<file path="src/rtl/wb_port_arbiter.sv">
`default_nettype none
// ============================================================================
// Module      : wb_port_arbiter
// Description : Shares the register-file write port between the in-order
//               pipeline writeback and a queued long-latency unit. Pipeline
//               writes always win; queued results drain on idle slots, and a
//               starvation counter requests a writeback bubble.
// Revision    : 1.0 - initial release
// ============================================================================
module wb_port_arbiter #(
    parameter int DEPTH    = 4,
    parameter int MAX_WAIT = 8
) (
    input  logic                       clk,
    input  logic                       rst_n,
    input  logic                       i_p_wreg,
    input  logic                       i_p_wfpr,
    input  logic [4:0]                 i_p_rn,
    input  logic [31:0]                i_p_data,
    input  logic                       i_l_valid,
    input  logic                       i_l_fpr,
    input  logic [4:0]                 i_l_rn,
    input  logic [31:0]                i_l_data,
    output logic                       o_l_ready,
    output logic                       o_rf_we,
    output logic                       o_fpr_we,
    output logic [4:0]                 o_wr_rn,
    output logic [31:0]                o_wr_data,
    output logic                       o_wr_src,
    output logic                       o_stall_req,
    output logic [$clog2(DEPTH):0]     o_pend_cnt
);

    localparam int            AW         = $clog2(DEPTH);
    localparam logic [AW:0]   c_DEPTH    = (AW+1)'(DEPTH);
    localparam logic [7:0]    c_MAX_WAIT = 8'(MAX_WAIT);

    // Queue storage (data only; occupancy is tracked by the count register)
    logic              r_fpr_mem  [DEPTH];
    logic [4:0]        r_rn_mem   [DEPTH];
    logic [31:0]       r_data_mem [DEPTH];

    logic [AW-1:0]     r_rd_ptr;
    logic [AW-1:0]     r_wr_ptr;
    logic [AW:0]       r_cnt;
    logic [7:0]        r_wait;

    logic              w_pbusy;
    logic              w_empty;
    logic              w_full;
    logic              w_push;
    logic              w_pop;

    assign w_pbusy = i_p_wreg | i_p_wfpr;
    assign w_empty = (r_cnt == '0);
    assign w_full  = (r_cnt == c_DEPTH);
    // Push readiness looks only at current occupancy, so a same-cycle pop
    // never opens a slot in a full queue.
    assign w_push  = i_l_valid & ~w_full;
    assign w_pop   = ~w_pbusy & ~w_empty;

    assign o_l_ready   = ~w_full;
    assign o_pend_cnt  = r_cnt;
    assign o_stall_req = (r_wait == c_MAX_WAIT);

    // Capture an accepted long-latency result at the write pointer
    always_ff @(posedge clk) begin
        if (w_push) begin
            r_fpr_mem[r_wr_ptr]  <= i_l_fpr;
            r_rn_mem[r_wr_ptr]   <= i_l_rn;
            r_data_mem[r_wr_ptr] <= i_l_data;
        end
    end

    // Circular pointers and occupancy count
    always_ff @(posedge clk or negedge rst_n) begin
        if (!rst_n) begin
            r_rd_ptr <= '0;
            r_wr_ptr <= '0;
            r_cnt    <= '0;
        end else begin
            if (w_push) begin
                r_wr_ptr <= r_wr_ptr + AW'(1);
            end
            if (w_pop) begin
                r_rd_ptr <= r_rd_ptr + AW'(1);
            end
            case ({w_push, w_pop})
                2'b10:   r_cnt <= r_cnt + (AW+1)'(1);
                2'b01:   r_cnt <= r_cnt - (AW+1)'(1);
                default: r_cnt <= r_cnt;
            endcase
        end
    end

    // Starvation counter: counts consecutive cycles a queued head is blocked
    always_ff @(posedge clk or negedge rst_n) begin
        if (!rst_n) begin
            r_wait <= 8'd0;
        end else if (w_empty || w_pop) begin
            r_wait <= 8'd0;
        end else if (w_pbusy && (r_wait != c_MAX_WAIT)) begin
            r_wait <= r_wait + 8'd1;
        end
    end

    // Write-port mux: pipeline first, then queue head, else idle
    always_comb begin
        o_rf_we   = 1'b0;
        o_fpr_we  = 1'b0;
        o_wr_rn   = 5'd0;
        o_wr_data = 32'd0;
        o_wr_src  = 1'b0;
        if (rst_n) begin
            if (w_pbusy) begin
                o_rf_we   = i_p_wreg;
                o_fpr_we  = i_p_wfpr;
                o_wr_rn   = i_p_rn;
                o_wr_data = i_p_data;
            end else if (!w_empty) begin
                o_rf_we   = ~r_fpr_mem[r_rd_ptr];
                o_fpr_we  = r_fpr_mem[r_rd_ptr];
                o_wr_rn   = r_rn_mem[r_rd_ptr];
                o_wr_data = r_data_mem[r_rd_ptr];
                o_wr_src  = 1'b1;
            end
        end
    end

endmodule
`default_nettype wire

</file>
<file path="config.mk">
export PLATFORM = asap7
export DESIGN_NAME = wb_port_arbiter
export DESIGN_NICKNAME = d
export VERILOG_FILES = /design/src/rtl/wb_port_arbiter.sv
export SDC_FILE = /design/constraint.sdc
export NUM_CORES = 1
export LEC_CHECK = 0
export BUFFER_PORTS_ARGS = -buffer_cell BUFx4_ASAP7_75t_R
export CORE_MARGIN = 0.75
export CORE_UTILIZATION = 30
export CORNER = TC
export CTS_CLUSTER_DIAMETER = 5
export DETAILED_ROUTE_END_ITERATION = 6
export GPL_TIMING_DRIVEN = 0
export PLACE_DENSITY = 0.55
export SYNTH_ARGS = -nofsm -noshare
export SYNTH_HDL_FRONTEND = slang
export SYNTH_SLANG_ARGS = --single-unit
</file>
<file path="constraint.sdc">
# times in ps, capacitances in fF
create_clock -name clk -period 290 [get_ports clk]
set_input_delay 43.5 -clock clk [delete_from_list [all_inputs] [get_ports clk]]
set_output_delay 43.5 -clock clk [all_outputs]
set_load 1 [all_outputs]
</file>
==> metrics, run 1 <==
CP max stage cell DFFASRHQNx1; area of the multi-input gates 56.7 um2; fin. max-slew vios 0; Setup WS post-layout -103 ps; post-synthesis sequential area ratio 41.5%; first-pass GRT wire length 4840 um; via count of the routed design 9453; M4 Routed Length 214 um; die height 21.5 um; worst-skew pair later-pin latency 89 ps; DRC viols 0; Critical R2R Capture r_data_mem[2][25]; aggregate routed wire length 3300 um; Crit Path Max Fanout 10; status finished, violations left; CTS Buf Count 17; router iterations before antenna repair 4; XOR/XNOR share of the synthesized area 0.932%; Site Rows 73; max cap viols 0; worst setup path start r_rd_ptr[0]; post-route ant nets 0; critical path class flip-flop to primary output; First DRT Iteration DRCs between 200 and 250; WL M2 1460 um; RePlAce Congestion ~0.54; clk slew on worst S/H paths 19 ps; largest net degree at the start of global routing 17; peak per-stage delay on the critical path 62 ps; setup_tns -3825 ps; CP required 247 ps; R2R setup slack approximately 7.8 ps; count of input and output buffers 123; fmax 2550 MHz; violated checks setup timing; # setup viols final 41; area grow syn2layout 27.0%; Max H-tree Level 4; M3 WL post-DR 1560 um; Final Critical Period between 300 and 400 ps; post-synthesis adder-cell area fraction 0%; Clock Tree Root BUFx4; ys flop type DFFHQNx1; maximum root-to-sink buffer count 2; Sink Count 167; Routed WL per cell 2.40 um; fill cell count a little over 2000; Simple-Gate Fraction of Synth Area roughly 17%; worst slew pin tran approximately 76 ps; largest family of logic cells by synthesized area compound AO/OA/AOI/OAI gates; PD cells 27400 mW/mm2; synthesized cell area 120 um2; register bit total from synthesis 167; final hold violation count 0; r2r worst-path depth 8; register area 50.0 um2; Unique masters post-synth 36; cells after synthesis 967; Die Width 21.5 um; crit share post-route 135%; slew margin rel. 76.1%; DR vias/cell between 6 and 7; Max VDD drop 0.00720 V; worst hold path class input port to flip-flop; Synth warnings 1; crit path to o_fpr_we; number of diodes 0; Worst setup EP type primary output; Leak 133 nW; Most common cell on crit path AO21x1; share of layout cells above drive strength 1 a little over a third; CORE AREA ~390 um2; vias in the first global route 8694; reg2reg start o_pend_cnt[1]; I/O pin cnt approximately 130; Nets 1296; WP data arrival 349 ps; post-layout util 38.8%; cells along the critical path BUFx6f, BUFx12f, BUFx4f, AO21x1, AO21x1, AO22x2, BUFx4; Avg Inst Size Synth 0.125 um2; share of flip-flops with an asynchronous set or reset 8.98%; die area ~460 um2; clk_skew approximately 6.6 ps; DP Wirelength 2270 um; initial core utilization 30.6%; critical path startpoint category flip-flop; GRT overflow 0; Compound-Gate Fraction of Synth Area between 20% and 30%; unrepaired setup endpoints after global routing yes; highest routed layer M5; GRT Total Usage 8.66%; CTS tree done
per-stage QoR:
stage | hold slack, ps | total power [mW] | std cells | worst slack (ps) | cell area [um2]
2_1_floorplan | 22.3 | 3.14 | 981 | 9.33 | 121
5_1_grt | 0.123 | 4.34 | 1375 | -114 | 153
4_1_cts | 0.0235 | 4.19 | 1354 | -104 | 151
6_report | 4.99 | 4.19 | 1375 | -103 | 153
3_3_place_gp | 53.3 | 3.49 | 1250 | -35.2 | 138
3_5_place_dp | 53.7 | 3.49 | 1250 | -36.2 | 138
critical path, delay by kind of cell (launching register included):
family / cells / cell delay, ps
buffers and inverters: 4 / 105
AOI/OAI and AO/OA: 3 / 87
DFF: 1 / 62
cell type report:
class / instances / area share (%)
Tap cell: 146 / 2.78
Buffer: 83 / 5.94
Sequential cell: 167 / 32.7
Inverter: 125 / 3.60
Clock buffer: 19 / 2.62
Timing Repair Buffer: 216 / 13.3
Multi-Input combinational cell: 591 / 37.1
Clock inverter: 13 / 1.53
Tie cell: 15 / 0.429
cells in the mapped netlist (2+ instances only):
| cell type | count | area share (%) |
|---|---|---|
| INVx1 | 124 | 4.5 |
| AO32x1 | 29 | 2.8 |
| BUFx3 | 23 | 1.7 |
| BUFx2 | 42 | 2.5 |
| AO32x2 | 8 | 0.87 |
| AOI21x1 | 38 | 3.7 |
| XOR2x2 | 3 | 0.40 |
| XNOR2x2 | 4 | 0.53 |
| OA211x2 | 42 | 4.1 |
| AO21x2 | 24 | 2.0 |
| OR3x1 | 7 | 0.51 |
| OA21x2 | 2 | 0.17 |
| DFFASRHQNx1 | 15 | 4.7 |
| BUFx12f | 4 | 0.87 |
| NOR2x1 | 119 | 8.6 |
| BUFx6f | 13 | 1.6 |
| NAND2x1 | 44 | 3.2 |
| AND2x2 | 3 | 0.22 |
| AND3x1 | 46 | 3.3 |
| DFFHQNx1 | 152 | 37 |
| AO21x1 | 206 | 15 |
| OR2x2 | 5 | 0.36 |
power by group:
group          internal, mW  leakage (nW)  switching (mW)
logic                  1.08          87.8           0.965
registers              1.28          37.3           0.247
clock network         0.316          7.62           0.299
worst min path at each step:
stage | from | end | slack (ps) | cells past startpoint
2_1_floorplan | rst_n | o_pend_cnt[0] | 22 | 0
3_3_place_gp | rst_n | r_wait[0] | 53 | 1
3_5_place_dp | rst_n | r_wait[0] | 54 | 1
4_1_cts | i_l_data[11] | r_data_mem[0][11] | 0.02 | 3
5_1_grt | i_l_data[14] | r_data_mem[3][14] | 0.1 | 3
6_report | i_l_data[14] | r_data_mem[3][14] | 5 | 3
flip-flops by register name, indices dropped and copies added (netlist names):
| register | count |
|---|---|
| r_data_mem | 128 |
| r_rn_mem | 20 |
| r_wait | 8 |
| r_fpr_mem | 4 |
| o_pend_cnt | 3 |
| r_rd_ptr | 2 |
| r_wr_ptr | 2 |
placed cells by master, fill, tap and decap left out, types with 5 or more instances in the layout:
cell and count:
AO21x1 206, DFFHQNx1 152, INVx1 122, NOR2x1 119, BUFx2 109, BUFx4 109
AND3x1 46, NAND2x1 44, OA211x2 42, AOI21x1 38, BUFx3 29, AO32x1 29
BUFx6f 25, AO21x2 24, BUFx4f 21, BUFx10 17, DFFASRHQNx1 15, TIEHIx1 15
AO32x2 8, OR3x1 7, BUFx12f 7, OR2x2 5
what timing repair did:
action                                  in CTS  in global routing
pin swaps                                    2                  2
endpoints found under the setup margin      42                 50
hold buffers                                58                 20
hold endpoints to repair                   167                 43
cloned                                       1                  0
gates resized for setup                     36                 23
setup buffers                               13                  2
routing by layer:
metal / vias up / global-route usage, %
M7: - / 0
M6: 0 / 0
M5: 0 / 1.71
M4: 85 / 2.36
M3: 466 / 16.7
M2: 5179 / 21.5
M1: 3723 / -
cell families after synthesis:
family | after synthesis
DFF | 167
AOI/OAI and AO/OA | 353
and+or+nand+nor | 231
other | 1
xor gates and xnor gates | 7
buffers and inverters | 208
(Power assumes the default switching activity.)
==> inputs of run 2 (changes only) <==
==> constraint.sdc (replaced) <==
# times in ps, capacitances in fF
create_clock -name clk -period 450 [get_ports clk]
set_input_delay 67.5 -clock clk [delete_from_list [all_inputs] [get_ports clk]]
set_output_delay 67.5 -clock clk [all_outputs]
set_load 1 [all_outputs]
==> run 2 against run 1 <==
The flow now finishes without violations. Core utilization fell by 2.1 points. Flip-flop and latch count did not move. Setup slack improved by 120 ps. Critical endpoint is now o_wr_data[13]. Highest routed layer unchanged.
==> metrics, run 2 (synthesized netlist as in run 1, its figures left out) <==
status complete, no violations; Top reg by flops r_data_mem; first-pass GRT wire length 4700 um (-3.0%); CTS tree done; register area 50.0 um2 (unchanged); PD cells 18200 mW/mm2 (-33%); CP top delay family buffers and inverters; crit share post-route between 90% and 100%; Hold Startpoint i_l_data[29]; worst hold path class input port to flip-flop; Cells on Worst Hold Path 2 (-1); aggregate routed wire length 3200 um (-2.9%); die area 464 um2 (unchanged); Clock Tree Root BUFx4; Site Rows 73 (unchanged); maximum root-to-sink buffer count 2 (unchanged); slew margin rel. 76.0% (about the same); Largest regs r_data_mem x128, r_rn_mem x20, r_wait x8; clk_skew 6.66 ps (+0.0993 ps); final hold slack 7.90 ps (+2.91 ps); CTS Buf Count 17 (unchanged); GRT Total Usage 8.44% (-0.22 points); number of diodes 0 (unchanged); router iterations before antenna repair 4 (unchanged); DRC viols 0 (unchanged); Routed WL per cell 2.49 um (+3.7%); CP max stage cell DFFASRHQNx1; Final Power 2.64 mW (-37%); Final Critical Period 436 ps; DP Wirelength 2270 um (unchanged); Max VDD drop 0.00445 V (-38%); Worst setup EP type primary output; R2R setup slack 173 ps (+166 ps); post-route ant nets 0 (unchanged); Critical R2R Capture r_data_mem[2][26]; DR vias/cell 7.00 (+1.8%); max FFs per register 128 (unchanged); post-layout util 36.7% (-2.1 points); final hold violation count 0 (unchanged); Sink Count 167 (unchanged); clk slew on worst S/H paths 19 ps (about the same); WHS Endpoint r_data_mem[3][29]; CP required 383 ps (+136 ps); RePlAce Congestion 0.540 (unchanged); CORE AREA 394 um2 (unchanged); I/O pin cnt 125 (unchanged); Setup WS post-layout 13.9 ps (+117 ps); Nets 1209 (-6.7%); peak per-stage delay on the critical path 82 ps (+20 ps); count of input and output buffers 123 (unchanged); reg2reg start o_pend_cnt[1]; WP data arrival 369 ps (+19 ps); area grow syn2layout 20.2%; critical path startpoint category flip-flop; die height 21.5 um (unchanged); fin. max-slew vios 0 (unchanged); largest net degree at the start of global routing 17 (unchanged); fmax 2290 MHz; fill cell count 1971 (-2.0%); area of the multi-input gates 56.7 um2 (unchanged); worst-skew pair later-pin latency 89 ps (about the same); critical path class flip-flop to primary output; # setup viols final 0 (-100%); Place WS 94.7 ps (+131 ps); setup_tns 0 ps (+3825 ps); share of layout cells above drive strength 1 29.9% (-5.1 points); Max H-tree Level 4 (unchanged); cells along the critical path AND3x4, OR3x1, INVx2, BUFx6f, BUFx12f, AO32x2, BUFx4; worst slew pin tran 76.7 ps (+0.186 ps); max cap viols 0 (unchanged); Worst Path Buf+Inv 4 (unchanged); Die Width 21.5 um (unchanged); via count of the routed design 9016 (-4.6%); First DRT Iteration DRCs 238 (+11%); vias in the first global route 8310 (-4.4%); commonest non-fill, non-tap cell in the layout AO21x1; GRT overflow 0 (unchanged); initial core utilization 30.6% (unchanged); most frequent cells in the layout 206 x AO21x1, 152 x DFFHQNx1, 124 x INVx1, 124 x BUFx4, 119 x NOR2x1; r2r worst-path depth 6 (-2); unrepaired setup endpoints after global routing no; Leak 122 nW (-8.0%); Crit Path Max Fanout 10 (unchanged)
==> run 2: cell types whose count changed in the layout (fill, tap and decap cells not counted) <==
cell / before / now
BUFx12f: 7 / 4
BUFx2: 109 / 41
BUFx3: 29 / 30
BUFx4: 109 / 124
BUFx4f: 21 / 1
BUFx6f: 25 / 13
INVx1: 122 / 124
INVx2: 3 / 1
==> run 2: where the power goes <==
| group | total, mW | switching (mW) | internal (mW) | leakage (nW) |
|---|---|---|---|---|
| logic | 1.25 | 0.603 | 0.650 | 77.2 |
| clock network | 0.396 | 0.192 | 0.204 | 7.62 |
| registers | 0.990 | 0.162 | 0.827 | 37.3 |
==> run 2: how the worst max path moves through the flow <==
stage                        startpoint  slack [ps]            end  cells past startpoint
after floorplan           o_pend_cnt[0]         145  o_wr_data[10]                      6
after global placement         i_p_wfpr          94  o_wr_data[13]                      8
after detailed placement       i_p_wfpr          95     o_wr_rn[2]                      7
after CTS                 o_pend_cnt[0]           1  o_wr_data[13]                      7
after global routing        r_rd_ptr[0]         0.4   o_wr_data[3]                      7
final                     o_pend_cnt[1]          14  o_wr_data[13]                      7
==> run 2: timing repair <==
item | CTS | global route
setup endpoints to repair | 0 | 29
hold endpoints to repair | 15 | 0
hold buffers | 2 | 0
setup buffers | 0 | 4
resized for setup | 0 | 3
==> run 2: layout make-up <==
cell class,count,area share [%]
Buffer,83,5.65
Tie cell,15,0.453
Inverter,125,3.79
Tap cell,146,2.94
Clock buffer,19,2.77
Clock inverter,13,1.61
Timing Repair Buffer,129,9.02
Multi-Input combinational cell,591,39.2
Sequential cell,167,34.6
==> run 2: metal layers <==
layer	vias up	global-route usage [%]	routed length [um]	part of all wire, %
M7	-	0	0	0
M6	0	0	0	0
M5	0	1.76	76	2.4
M4	89	2.34	216	6.7
M3	432	16.2	1490	46
M2	4946	20.9	1420	44
M1	3549	-	-	-
==> run 2: stage by stage <==
step           instance area, um2  cells
2_1_floorplan                 121    981
3_3_place_gp                  138   1250
3_5_place_dp                  138   1250
4_1_cts                       144   1284
5_1_grt                       145   1288
6_report                      145   1288
==> inputs of run 3 (changes only) <==
==> constraint.sdc (replaced) <==
# times in ps, capacitances in fF
create_clock -name clk -period 450 [get_ports clk]
set_input_delay 45 -clock clk [delete_from_list [all_inputs] [get_ports clk]]
set_output_delay 45 -clock clk [all_outputs]
set_load 1 [all_outputs]
==> run 3 against run 2 <==
Setup slack better by 12 ps. Combinational power about the same. Non-clock buffer count increased by 58. Final area grew 2.9%. Final cell count grew 4.5%. Sequential share of layout area shrank 0.96 points. Register-to-register slack got worse by 10 ps. Critical path type unchanged. Largest power group unchanged.
==> metrics, run 3 (synthesized netlist as in run 1, its figures left out) <==
unrepaired setup endpoints after global routing no; First DRT Iteration DRCs 201 (-16%); final cell count without fillers 1346 (+4.5%); aggregate routed wire length 3250 um (+1.6%); Max H-tree Level 4 (unchanged); die height 21.5 um (unchanged); crit share post-route 94.3% (-2.6 points); Place WS 122 ps (+27.6 ps); maximum root-to-sink buffer count 2 (unchanged); cells along the critical path AND3x4, OR3x1, INVx2, BUFx6f, BUFx12f, AO32x2, BUFx4; peak per-stage delay on the critical path 87 ps (+5 ps); Setup Buffers After CTS 0 (unchanged); clk slew on worst S/H paths 19 ps (about the same); Finished Cell Area 149 um2 (+2.9%); critical path class flip-flop to primary output; CP max stage cell DFFASRHQNx1; final hold slack 5.09 ps (-2.81 ps); Max VDD drop 0.00446 V (about the same); Worst setup EP type primary output; vias in the first global route 8554 (+2.9%); worst-skew pair later-pin latency 89 ps (about the same); DP Wirelength 2270 um (unchanged); CTS tree done; Routed WL per cell 2.42 um (-2.8%); r2r worst-path depth 6 (unchanged); first-pass GRT wire length 4760 um (+1.4%); CORE AREA 394 um2 (unchanged); max cap viols 0 (unchanged); # setup viols final 0 (unchanged); worst hold path class input port to flip-flop; Nets 1267 (+4.8%); post-route ant nets 0 (unchanged); DR vias/cell 6.93 (-0.97%); setup_tns 0 ps (unchanged); Crit Path Max Fanout 10 (unchanged); number of diodes 0 (unchanged); Final Critical Period 424 ps (-11.9 ps); DRC viols 0 (unchanged); Leak 126 nW (+3.0%); WP data arrival 379 ps (+11 ps); Die Width 21.5 um (unchanged); fin. max-slew vios 0 (unchanged); Sink Count 167 (unchanged); worst slew pin tran 76.2 ps (-0.429 ps); via count of the routed design 9331 (+3.5%); post-layout util 37.8% (+1.0 points); commonest non-fill, non-tap cell in the layout AO21x1; CTS Buf Count 17 (unchanged); Top reg by flops r_data_mem; area grow syn2layout 23.6%; router iterations before antenna repair 4 (unchanged); Clock Tree Root BUFx4; most frequent cells in the layout 206 x AO21x1, 152 x DFFHQNx1, 124 x INVx1, 124 x BUFx4, 119 x NOR2x1; GRT Total Usage 8.52% (+0.084 points); GRT overflow 0 (unchanged); I/O pin cnt 125 (unchanged); Site Rows 73 (unchanged); clk_skew 6.79 ps (+0.139 ps); Cells on Worst Hold Path 3 (+1); largest net degree at the start of global routing 17 (unchanged); fmax 2360 MHz (+2.8%); Largest regs r_data_mem x128, r_rn_mem x20, r_wait x8; CP required 405 ps (+23 ps); Resized cells post-CTS 0 (unchanged); max FFs per register 128 (unchanged); final hold violation count 0 (unchanged); critical path startpoint category flip-flop; number of placed instances, taps included 1250 (unchanged); status complete, no violations; slew margin rel. 76.2% (+0.13 points); Final Power 2.64 mW (about the same); share of layout cells above drive strength 1 33.3% (+3.4 points); area post-placement 138 um2 (unchanged); Setup WS post-layout 25.8 ps (+11.9 ps); RePlAce Congestion 0.540 (unchanged); PD cells 17700 mW/mm2 (-2.8%); count of input and output buffers 123 (unchanged); die area 464 um2 (unchanged); initial core utilization 30.6% (unchanged)
==> run 3: cell types whose count changed in the layout (fill, tap and decap cells not counted) <==
cell	delta
BUFx3	-7
BUFx2	+65
==> run 3: routing by layer <==
layer	global-route usage (%)	vias up	routed length, um
M7	0	-	0
M6	0	0	0
M5	1.71	0	69
M4	2.14	88	199
M3	16.6	459	1540
M2	21.1	5119	1440
M1	-	3665	-
==> run 3: where the power goes <==
group | switching (mW) | leakage, nW | internal, mW
clock | 0.192 | 7.62 | 0.204
sequential | 0.163 | 37.3 | 0.827
combinational | 0.604 | 80.8 | 0.648
==> run 3: area by class of cell <==
type | instances | area [um2]
fillers | 2002 | 245
multi-input cells | 591 | 56.7
flip-flops and latches | 167 | 50.0
repair buffers | 187 | 17.2
plain buffers | 83 | 8.14
inverters | 125 | 5.48
well taps | 146 | 4.26
clock buffers | 19 | 4.01
clock inverters | 13 | 2.33
tie cells | 15 | 0.656
==> run 3: final timing paths <==
path                              startpoint           endpoint  slack, ps
min in group asynchronous              rst_n          r_wait[7]          8
min                                i_l_rn[0]     r_rn_mem[1][0]          5
max in group asynchronous              rst_n      o_pend_cnt[0]        412
min reg2reg                r_data_mem[2][29]  r_data_mem[2][29]         68
max                            o_pend_cnt[0]       o_wr_data[9]         26
max reg2reg                    o_pend_cnt[0]  r_data_mem[2][26]        163
==> run 3: worst max-delay path, delay by kind of cell, from the launching register on <==
kind / cells / cell delay, ps
DFF: 1 / 87
AOI/OAI and AO/OA: 1 / 29
buffers and inverters: 4 / 84
and+or+nand+nor: 2 / 84
==> run 3: repair_timing <==
item                                    4_1_cts  5_1_grt
hold buffers                                 49       15
endpoints found under the setup margin        0        0
hold endpoints to repair                    163       27
